$ cat src/rtl/emern_poly_frontend_v2_pkg.sv
// Shared constants, opcodes and command decode for the polygon SPI frontend.
package emern_poly_frontend_v2_pkg;

   localparam int N_POLY_DEF = 4;
   localparam int WCOLOR_DEF = 6;
   localparam int WPX_DEF    = 7;
   localparam int WPY_DEF    = 6;

   localparam logic [1:0] CMD_WRITE_PFX = 2'b10;
   localparam logic [1:0] CMD_CLEAR_PFX = 2'b01;
   localparam logic [7:0] CMD_SET_BG    = 8'h01;
   localparam logic [7:0] CMD_COMMIT    = 8'h02;
   localparam logic [7:0] CMD_CLR_ERR   = 8'h03;

   typedef enum logic [2:0] {
      OP_NONE,
      OP_WRITE,
      OP_CLEAR,
      OP_SET_BG,
      OP_COMMIT,
      OP_CLR_ERR,
      OP_BAD
   } op_e;

   function automatic int calc_pw(input int wc, input int wx, input int wy);
      return wc + 3 * wx + 3 * wy;
   endfunction

   function automatic op_e decode_op(input logic [7:0] cmd);
      op_e op;
      unique case (1'b1)
         (cmd[7:6] == CMD_WRITE_PFX): op = OP_WRITE;
         (cmd[7:6] == CMD_CLEAR_PFX): op = OP_CLEAR;
         (cmd == CMD_SET_BG):         op = OP_SET_BG;
         (cmd == CMD_COMMIT):         op = OP_COMMIT;
         (cmd == CMD_CLR_ERR):        op = OP_CLR_ERR;
         default:                     op = OP_BAD;
      endcase
      return op;
   endfunction

endpackage

$ cat src/rtl/emern_poly_frontend_v2_spi_rx_shift.sv
// SPI receive path: pin synchronisers, edge detect, frame shifter, MISO status shifter.
module emern_poly_frontend_v2_spi_rx_shift
   import emern_poly_frontend_v2_pkg::*;
#(
   parameter int FRAME_BITS = 53
) (
   input  logic                  clk,
   input  logic                  rst_n,
   input  logic                  cs_in,
   input  logic                  sck_in,
   input  logic                  mosi_in,
   input  logic                  en_load,
   input  logic [7:0]            status_in,
   output logic                  frame_valid_out,
   output logic [FRAME_BITS-1:0] frame_out,
   output logic                  miso_out
);

   localparam int CW = $clog2(FRAME_BITS + 1);
   localparam logic [CW-1:0] LAST = CW'(FRAME_BITS - 1);
   localparam logic [CW-1:0] FULL = CW'(FRAME_BITS);

   logic [2:0]            cs_q, cs_d;
   logic [2:0]            sck_q, sck_d;
   logic [1:0]            mosi_q, mosi_d;
   logic [CW-1:0]         cnt_q, cnt_d;
   logic [FRAME_BITS-1:0] sr_q, sr_d;
   logic                  fv_q, fv_d;
   logic [7:0]            miso_q, miso_d;

   logic cs_hi;
   logic sck_rise;
   logic sck_fall;
   logic cs_fall;
   logic accept;

   always_comb begin
      cs_d     = {cs_q[1:0], cs_in};
      sck_d    = {sck_q[1:0], sck_in};
      mosi_d   = {mosi_q[0], mosi_in};
      cs_hi    = cs_q[1];
      sck_rise = sck_q[1] & ~sck_q[2];
      sck_fall = ~sck_q[1] & sck_q[2];
      cs_fall  = ~cs_q[1] & cs_q[2];
      accept   = sck_rise & en_load & ~cs_hi & (cnt_q < FULL);
      cnt_d    = cnt_q;
      sr_d     = sr_q;
      fv_d     = 1'b0;
      miso_d   = miso_q;
      if (cs_hi) begin
         cnt_d  = '0;
         sr_d   = '0;
         miso_d = '0;
      end else begin
         // LSB arrives first, so shifting right leaves bit 0 in sr_q[0]
         if (accept) begin
            sr_d  = {mosi_q[1], sr_q[FRAME_BITS-1:1]};
            cnt_d = cnt_q + CW'(1);
            fv_d  = (cnt_q == LAST);
         end
         if (cs_fall) begin
            miso_d = status_in;
         end else if (sck_fall) begin
            miso_d = {1'b0, miso_q[7:1]};
         end
      end
   end

   always_ff @(posedge clk) begin
      if (!rst_n) begin
         cs_q   <= 3'b111;
         sck_q  <= '0;
         mosi_q <= '0;
         cnt_q  <= '0;
         sr_q   <= '0;
         fv_q   <= 1'b0;
         miso_q <= '0;
      end else begin
         cs_q   <= cs_d;
         sck_q  <= sck_d;
         mosi_q <= mosi_d;
         cnt_q  <= cnt_d;
         sr_q   <= sr_d;
         fv_q   <= fv_d;
         miso_q <= miso_d;
      end
   end

   assign frame_valid_out = fv_q;
   assign frame_out       = sr_q;
   assign miso_out        = miso_q[0];

endmodule

$ cat src/rtl/emern_poly_frontend_v2.sv
// Double-buffered SPI command frontend: shadow polygon/background registers
// copied to the active set at a frame boundary after COMMIT.
module emern_poly_frontend_v2
   import emern_poly_frontend_v2_pkg::*;
#(
   parameter int N_POLY = N_POLY_DEF,
   parameter int WCOLOR = WCOLOR_DEF,
   parameter int WPX    = WPX_DEF,
   parameter int WPY    = WPY_DEF
) (
   input  logic                     clk,
   input  logic                     rst_n,
   input  logic                     cs_in,
   input  logic                     sck_in,
   input  logic                     mosi_in,
   output logic                     miso_out,
   input  logic                     en_load,
   input  logic                     frame_start_in,
   output logic [WCOLOR-1:0]        bg_color_out,
   output logic [WCOLOR*N_POLY-1:0] poly_color_out,
   output logic [WPX*N_POLY-1:0]    v0_x_out,
   output logic [WPX*N_POLY-1:0]    v1_x_out,
   output logic [WPX*N_POLY-1:0]    v2_x_out,
   output logic [WPY*N_POLY-1:0]    v0_y_out,
   output logic [WPY*N_POLY-1:0]    v1_y_out,
   output logic [WPY*N_POLY-1:0]    v2_y_out,
   output logic [N_POLY-1:0]        poly_enable_out,
   output logic                     commit_pending_out,
   output logic                     err_out
);

   localparam int PW         = calc_pw(WCOLOR, WPX, WPY);
   localparam int FRAME_BITS = 8 + PW;
   localparam int SW         = PW + 1;
   localparam int OFF_X0     = WCOLOR;
   localparam int OFF_X1     = OFF_X0 + WPX;
   localparam int OFF_X2     = OFF_X1 + WPX;
   localparam int OFF_Y0     = OFF_X2 + WPX;
   localparam int OFF_Y1     = OFF_Y0 + WPY;
   localparam int OFF_Y2     = OFF_Y1 + WPY;
   localparam logic [6:0] N_POLY_W = 7'(N_POLY);

   logic                  frame_valid;
   logic [FRAME_BITS-1:0] frame;
   logic [7:0]            status;
   logic [7:0]            cmd;
   logic [PW-1:0]         payload;
   logic [5:0]            slot;
   op_e                   op;
   logic                  slot_ok;
   logic                  do_write;
   logic                  do_clear;
   logic                  copy;

   logic              pending_q, pending_d;
   logic              err_q, err_d;
   logic [5:0]        fcnt_q, fcnt_d;
   logic [WCOLOR-1:0] bg_sh_q, bg_sh_d;
   logic [WCOLOR-1:0] bg_act_q, bg_act_d;

   emern_poly_frontend_v2_spi_rx_shift #(
      .FRAME_BITS (FRAME_BITS)
   ) u_rx (
      .clk             (clk),
      .rst_n           (rst_n),
      .cs_in           (cs_in),
      .sck_in          (sck_in),
      .mosi_in         (mosi_in),
      .en_load         (en_load),
      .status_in       (status),
      .frame_valid_out (frame_valid),
      .frame_out       (frame),
      .miso_out        (miso_out)
   );

   assign cmd     = frame[7:0];
   assign payload = frame[FRAME_BITS-1:8];
   assign slot    = cmd[5:0];
   assign status  = {fcnt_q, err_q, pending_q};

   always_comb begin
      op        = decode_op(cmd);
      slot_ok   = ({1'b0, slot} < N_POLY_W);
      do_write  = frame_valid & (op == OP_WRITE) & slot_ok;
      do_clear  = frame_valid & (op == OP_CLEAR) & slot_ok;
      copy      = frame_start_in & pending_q;
      pending_d = pending_q;
      err_d     = err_q;
      fcnt_d    = fcnt_q;
      bg_sh_d   = bg_sh_q;
      bg_act_d  = bg_act_q;
      if (copy) begin
         pending_d = 1'b0;
         bg_act_d  = bg_sh_q;
      end
      // a COMMIT landing on a frame_start cycle re-arms for the next frame
      if (frame_valid) begin
         fcnt_d = fcnt_q + 6'd1;
         unique case (op)
            OP_WRITE, OP_CLEAR: if (!slot_ok) err_d = 1'b1;
            OP_SET_BG:          bg_sh_d   = payload[WCOLOR-1:0];
            OP_COMMIT:          pending_d = 1'b1;
            OP_CLR_ERR:         err_d     = 1'b0;
            default:            err_d     = 1'b1;
         endcase
      end
   end

   always_ff @(posedge clk) begin
      if (!rst_n) begin
         pending_q <= 1'b0;
         err_q     <= 1'b0;
         fcnt_q    <= '0;
         bg_sh_q   <= '0;
         bg_act_q  <= '0;
      end else begin
         pending_q <= pending_d;
         err_q     <= err_d;
         fcnt_q    <= fcnt_d;
         bg_sh_q   <= bg_sh_d;
         bg_act_q  <= bg_act_d;
      end
   end

   for (genvar i = 0; i < N_POLY; i++) begin : g_slot
      logic [SW-1:0] sh_q, sh_d;
      logic [SW-1:0] act_q, act_d;

      always_comb begin
         sh_d  = sh_q;
         act_d = act_q;
         if (do_write && slot == 6'(i)) sh_d = {1'b1, payload};
         if (do_clear && slot == 6'(i)) sh_d = '0;
         if (copy) act_d = sh_q;
      end

      always_ff @(posedge clk) begin
         if (!rst_n) begin
            sh_q  <= '0;
            act_q <= '0;
         end else begin
            sh_q  <= sh_d;
            act_q <= act_d;
         end
      end

      assign poly_color_out[i*WCOLOR +: WCOLOR] = act_q[0 +: WCOLOR];
      assign v0_x_out[i*WPX +: WPX] = act_q[OFF_X0 +: WPX];
      assign v1_x_out[i*WPX +: WPX] = act_q[OFF_X1 +: WPX];
      assign v2_x_out[i*WPX +: WPX] = act_q[OFF_X2 +: WPX];
      assign v0_y_out[i*WPY +: WPY] = act_q[OFF_Y0 +: WPY];
      assign v1_y_out[i*WPY +: WPY] = act_q[OFF_Y1 +: WPY];
      assign v2_y_out[i*WPY +: WPY] = act_q[OFF_Y2 +: WPY];
      assign poly_enable_out[i]     = act_q[PW];
   end

   assign bg_color_out       = bg_act_q;
   assign commit_pending_out = pending_q;
   assign err_out            = err_q;

endmodule

$ cat config.mk
export PLATFORM = asap7
export DESIGN_NAME = emern_poly_frontend_v2
export DESIGN_NICKNAME = d
export VERILOG_FILES = /design/src/rtl/emern_poly_frontend_v2_pkg.sv /design/src/rtl/emern_poly_frontend_v2_spi_rx_shift.sv /design/src/rtl/emern_poly_frontend_v2.sv
export SDC_FILE = /design/constraint.sdc
export NUM_CORES = 1
export LEC_CHECK = 0
export ABC_CLOCK_PERIOD_IN_PS = 410
export CAP_MARGIN = 20
export CORE_ASPECT_RATIO = 1.4
export CORE_MARGIN = 0.75
export CORE_UTILIZATION = 40
export CORNER = TC
export DETAILED_ROUTE_END_ITERATION = 10
export DONT_BUFFER_PORTS = 1
export SLEW_MARGIN = 20
export SYNTH_ARGS = -nofsm -noshare
export SYNTH_HDL_FRONTEND = slang
export SYNTH_SLANG_ARGS = --single-unit
$ cat constraint.sdc
# times in ps, capacitances in fF
create_clock -name clk -period 410 [get_ports clk]
set_clock_uncertainty 5 [all_clocks]
set_input_delay 82 -clock clk [delete_from_list [all_inputs] [get_ports clk]]
set_output_delay 82 -clock clk [all_outputs]
set_load 1 [all_outputs]
==> results of run 1 <==
==> worst max-delay path, stage by stage, from the launching register on <==
cell      delay (ps)
DFFHQNx1          66
INVx4             41
BUFx3             64
==> routing by layer <==
| metal | vias to the layer above | GRT usage |
|---|---|---|
| M7 | - | 0 |
| M6 | 0 | 0 |
| M5 | 0 | 0.0155 |
| M4 | 137 | 0.0198 |
| M3 | 826 | 0.191 |
| M2 | 9536 | 0.204 |
| M1 | 6583 | - |
==> registers in the layout, summed over array words and instances (netlist names) <==
name                  cells
g_slot.act_q            184
g_slot.sh_q             184
u_rx.frame_out           53
u_rx.miso_q               8
bg_color_out              6
bg_sh_q                   6
fcnt_q                    6
u_rx.cnt_q                6
u_rx.cs_q                 3
u_rx.sck_q                3
u_rx.mosi_q               2
commit_pending_out        1
err_out                   1
u_rx.frame_valid_out      1
==> final timing paths <==
| path | start | endpoint | slack (ps) | depth (start not counted) |
|---|---|---|---|---|
| setup / recovery | commit_pending_out | commit_pending_out | 36 | 2 |
| hold / removal | en_load | u_rx.frame_valid_out | 15 | 3 |
| setup reg to reg | commit_pending_out | g_slot[3].act_q[42] | 56 | 5 |
| hold reg to reg | u_rx.cs_q[0] | u_rx.cs_q[1] | 41 | 1 |
==> placed cells by master (no fill, tap or decap), types with 20 or more instances in the layout <==
| master | netlist | layout |
|---|---|---|
| INVx1 | 401 | 399 |
| BUFx16f | 0 | 22 |
| BUFx2 | 153 | 20 |
| AOI211x1 | 149 | 149 |
| BUFx3 | 15 | 23 |
| DFFHQNx1 | 464 | 464 |
| AND3x1 | 102 | 102 |
| AO21x1 | 198 | 196 |
| OA21x2 | 64 | 64 |
| OA211x2 | 290 | 290 |
| NAND2x1 | 104 | 104 |
==> through the flow <==
stage               instance area (um2)  hold WS, ps  setup slack (ps)  std cells   util
CTS                                 282         1.43              24.4       2153  0.409
floorplan                           277         40.7               140       2025      -
global placement                    272         40.9              88.9       2102  0.395
global route                        284         7.95              11.3       2161  0.412
detailed placement                  272         41.6              82.4       2102  0.395
finish                              284         15.0              35.7       2161  0.412
==> logic make-up after synthesis <==
group / Yosys count / share of synthesized area
compound gates: 714 / 0.309
buf+inv: 585 / 0.116
simple gates: 258 / 0.0833
xor+xnor: 4 / 0.00232
flops: 464 / 0.489
==> power by group through the flow <==
stage / combinational [uW] / clock (uW) / sequential [uW]
final: 40.3 / 918 / 1340
after global routing: 42.8 / 966 / 1340
after CTS: 25.0 / 929 / 1340
after detailed placement: 23.3 / 0 / 1390
after global placement: 23.0 / 0 / 1390
after floorplan: 40.1 / 0 / 1390
==> cell type report <==
| type | count | area [um2] |
|---|---|---|
| clock inverters | 4 | 0.292 |
| inverters | 401 | 17.6 |
| well taps | 230 | 6.71 |
| flip-flops and latches | 464 | 135 |
| multi-input cells | 976 | 109 |
| fillers | 3325 | 405 |
| clock buffers | 39 | 9.21 |
| repair buffers | 47 | 5.86 |
==> repair_timing <==
| item | 4_1_cts | 5_1_grt |
|---|---|---|
| endpoints found under the setup margin | 0 | 0 |
| hold buffers | 8 | 4 |
| resized for setup | 0 | 0 |
| endpoints found under the hold margin | 9 | 31 |
==> flow_summary.yaml, run 1 <==
job:
  cap_violations: 0
detailed_routing:
  wl_per_cell_um: 2.74
  m2Wirelength_um: 2310
  dr.max_layer_used: "M5"
  drt_first_pass_iters: 4
  routed_wirelength_um: 5910
  vias: 17082
  ant_nets: 0
  routed_via_density: 7.90
  m4WireLength_um: 445
  dr.first_iter.drc_count: 638
  drc: 0
  wl_m3_um: 3010
synthesis:
  ys.flop_type: "DFFHQNx1"
  synth_seq_area_share: 0.489
  synth_most_common_cell: "DFFHQNx1"
  synth_cell_types: 31
  syn_area_um2: 277
  synth_seq_cells: 464
  ys_async_sr_fraction: 0
  postSynthCellCount: 2025
  syn-num-nets: 2032
  synthTopCellsByArea: "DFFHQNx1, OA211x2, AOI211x1, INVx1, AO21x1"
  yosysTopAreaCell: "DFFHQNx1"
  synth_warnings: 1
  syn_avg_cell_area_um2: 0.137
  synth_top_area_frac: 0.489
  synth_commonest_cells: "DFFHQNx1, INVx1, OA211x2, AO21x1, BUFx2"
layout:
  area_growth_pct: 2.76
  antenna_cells: 0
  layout-drive-gt1-share: 0.248
  nets: 1921
clock_network:
  cts.path.max_buffers: 3
  cts-buffers-inserted: 24
  postCtsSetupBuffers: 0
  cts-root-buf: "BUFx8"
  clock_latency_ps: 96
  cts_tree: "built"
  clk_pin_slew_worst_paths_ps: 18
  clock-sinks: 464
  h-tree-depth: 1
sta:
  rsz0062_at_grt: "false"
  hold_viol: 0
  drv_slew: 15
  fin_crit_ps: 374
  slew_headroom: -0.0177
  worst_pin_slew_ps: 326
  finalSetupViolations: 0
  fin_crit_sh: 0.913
  fmax_mhz: 2670
  fin_tns_setup_ps: 0
worst_setup_path:
  cp-end-kind: "output pin"
  critPathKind: "reg -> out"
  crit_fanout: 46
  required_ps: 323
  cp.arrival_ps: 287
  start_kind: "register"
power:
  p_seq_frac: 0.583
  p_leak_uw: 0.275
  power_density_nw_per_um2: 8090
  swShare: 0.211
  combPwrFrac: 0.018
  power.switching_uw: 485
  clkPwrFrac: 0.399
  max-vdd-ir-drop_mv: 2.84
  p_int_uw: 1810
  report.power.total_uw: 2300
die:
  dieWidth_um: 23.7
  die_y_um: 32.6
  die-area_um2: 774
  ios: 200
  core_um2: 689
  initial_utilization: 0.401
  num_rows: 115
grt:
  track_usage: 0.0888
  grt_pass1_wl_um: 8890
  grt_max_degree: 206
  grt_pass1_vias: 15387
  grt_overflow_total: 0
placed_design:
  place_hpwl_um: 3670
  io_buffer_count: 0
  gp_congestion: 0.550
hold_path:
  hold_path.class: "in -> reg"
outcome:
  status: "complete, but fails checks"
  violations: "slew limit"
Power figures use the tool's default switching activity.
==> run 2, diff against run 1 <==
ABC_CLOCK_PERIOD_IN_PS = 425   (was 410)
MAX_ROUTING_LAYER = M5   (was unset)
clock period = 425 ps   (was 410 ps; I/O delays follow)
==> run 2 against run 1 <==
The flow now finishes without violations. Final cell count fell by 0.51%. Sequential share of layout area rose by 0.14 points. Sequential cell count did not move. Largest cell class unchanged.
==> flow_summary.yaml, run 2 (synthesized netlist as in run 1, its figures left out) <==
detailed_routing:
  vias: 16866
  m4WireLength_um: 434
  drc: 0
  wl_per_cell_um: 2.75
  routed_wirelength_um: 5910
  wl_m3_um: 2980
  dr.max_layer_used: "M5"
  m2Wirelength_um: 2350
  drt_first_pass_iters: 4
  ant_nets: 0
  dr.first_iter.drc_count: 534
  routed_via_density: 7.84
clock_network:
  cts_tree: "built"
  cts.path.max_buffers: 3
  postCtsSetupBuffers: 0
  cts_resized: 0
  h-tree-depth: 1
  cts-root-buf: "BUFx8"
  cts-buffers-inserted: 24
  clock-sinks: 464
  clock_latency_ps: 97
  clk_pin_slew_worst_paths_ps: 20
hold_path:
  min_from: "rst_n"
  holdPathEnd: "g_slot[0].act_q[3]"
  min_path_cells: 1
  hold_path.class: "in -> reg"
placed_design:
  place_hpwl_um: 3520
  gp_congestion: 0.598
  place_area_um2: 272
  io_buffer_count: 0
worst_setup_path:
  start_kind: "register"
  critPathKind: "reg -> out"
  rr_startpoint: "u_rx.frame_out[0]"
  crit_fanout: 192
  r2r_slack_ps: 90
  r2r_cells: 5
  required_ps: 335
  reg2reg_to: "g_slot[1].sh_q[17]"
  cp-end-kind: "output pin"
  cp.arrival_ps: 274
sta:
  rsz0062_at_grt: "false"
  slew_headroom: 0.148
  fin_crit_ps: 364
  worst_pin_slew_ps: 273
  finalSetupViolations: 0
  fin_tns_setup_ps: 0
  fmax_mhz: 2740
  fin_crit_sh: 0.857
  drv_slew: 0
  hold_viol: 0
power:
  power_density_nw_per_um2: 7840
  p_leak_uw: 0.274
  max-vdd-ir-drop_mv: 2.81
die:
  die_y_um: 32.6
  initial_utilization: 0.401
  num_rows: 115
  dieWidth_um: 23.7
  ios: 200
  die-area_um2: 774
  core_um2: 689
layout:
  layout-drive-gt1-share: 0.244
  antenna_cells: 0
  fillers: 3253
  nets: 1911
  layout_commonest_cell: "DFFHQNx1"
  seq_area_um2: 135
  area_growth_pct: 2.45
  layout_common_cells: "DFFHQNx1, INVx1, OA211x2"
  multi_input_comb_area_um2: 109
  fin_area_um2: 283
grt:
  grt_overflow_total: 0
  grt_pass1_wl_um: 8870
  grt_max_degree: 207
  track_usage: 0.116
  grt_pass1_vias: 15106
outcome:
  status: "complete, no violations"
job:
  cap_violations: 0
==> run 2: how the worst max path moves through the flow <==
stage	end	cells after the start	slack (ps)	startpoint
after floorplan	u_rx.cnt_q[0]	6	152	en_load
after global placement	g_slot[1].sh_q[32]	4	74	u_rx.frame_out[0]
after detailed placement	g_slot[1].sh_q[35]	4	66	u_rx.frame_out[0]
after CTS	g_slot[1].sh_q[17]	4	57	u_rx.frame_out[0]
after global routing	commit_pending_out	2	42	commit_pending_out
final	commit_pending_out	2	61	commit_pending_out
==> run 2: layout make-up <==
cell class / count / area share
clock buffers: 34 / 0.0314
clock inverters: 8 / 0.00257
inverters: 401 / 0.0621
multi-input cells: 976 / 0.386
flip-flops and latches: 464 / 0.477
well taps: 230 / 0.0237
repair buffers: 37 / 0.0172
==> run 2: metrics by stage <==
stage / hold WS, ps / util / power, uW / instances / setup WS (ps)
finish: 8.39 / 0.411 / 2220 / 2150 / 60.6
global route: 2.16 / 0.411 / 2260 / 2150 / 41.9
global placement: 40.8 / 0.394 / 1360 / 2092 / 74.2
floorplan: 40.7 / - / 1380 / 2025 / 152
detailed placement: 41.8 / 0.394 / 1360 / 2094 / 66.5
CTS: 0.850 / 0.409 / 2230 / 2145 / 56.6
==> run 2: per-layer routing <==
metal | GRT usage | vias to the layer above
M1 | - | 6562
M2 | 0.206 | 9429
M3 | 0.190 | 732
M4 | 0.0222 | 143
M5 | 0.0144 | 0
M6 | - | 0
M7 | - | -
==> run 2: what timing repair did <==
item	in CTS	in global routing
endpoints found under the hold margin	4	7
hold buffers	9	2
setup endpoints to repair	0	0
==> run 2: power by group <==
part	switching [uW]	total [uW]	leakage [uW]	internal (uW)
clock network	450	898	0.0146	448
registers	1.20	1290	0.101	1290
logic	22.3	29.9	0.158	7.40
total	474	2220	0.274	1750
==> run 2: worst max-delay path, stage by stage, from the launching register on <==
cell      delay [ps]
DFFHQNx1          67
INVx4             14
BUFx10            58
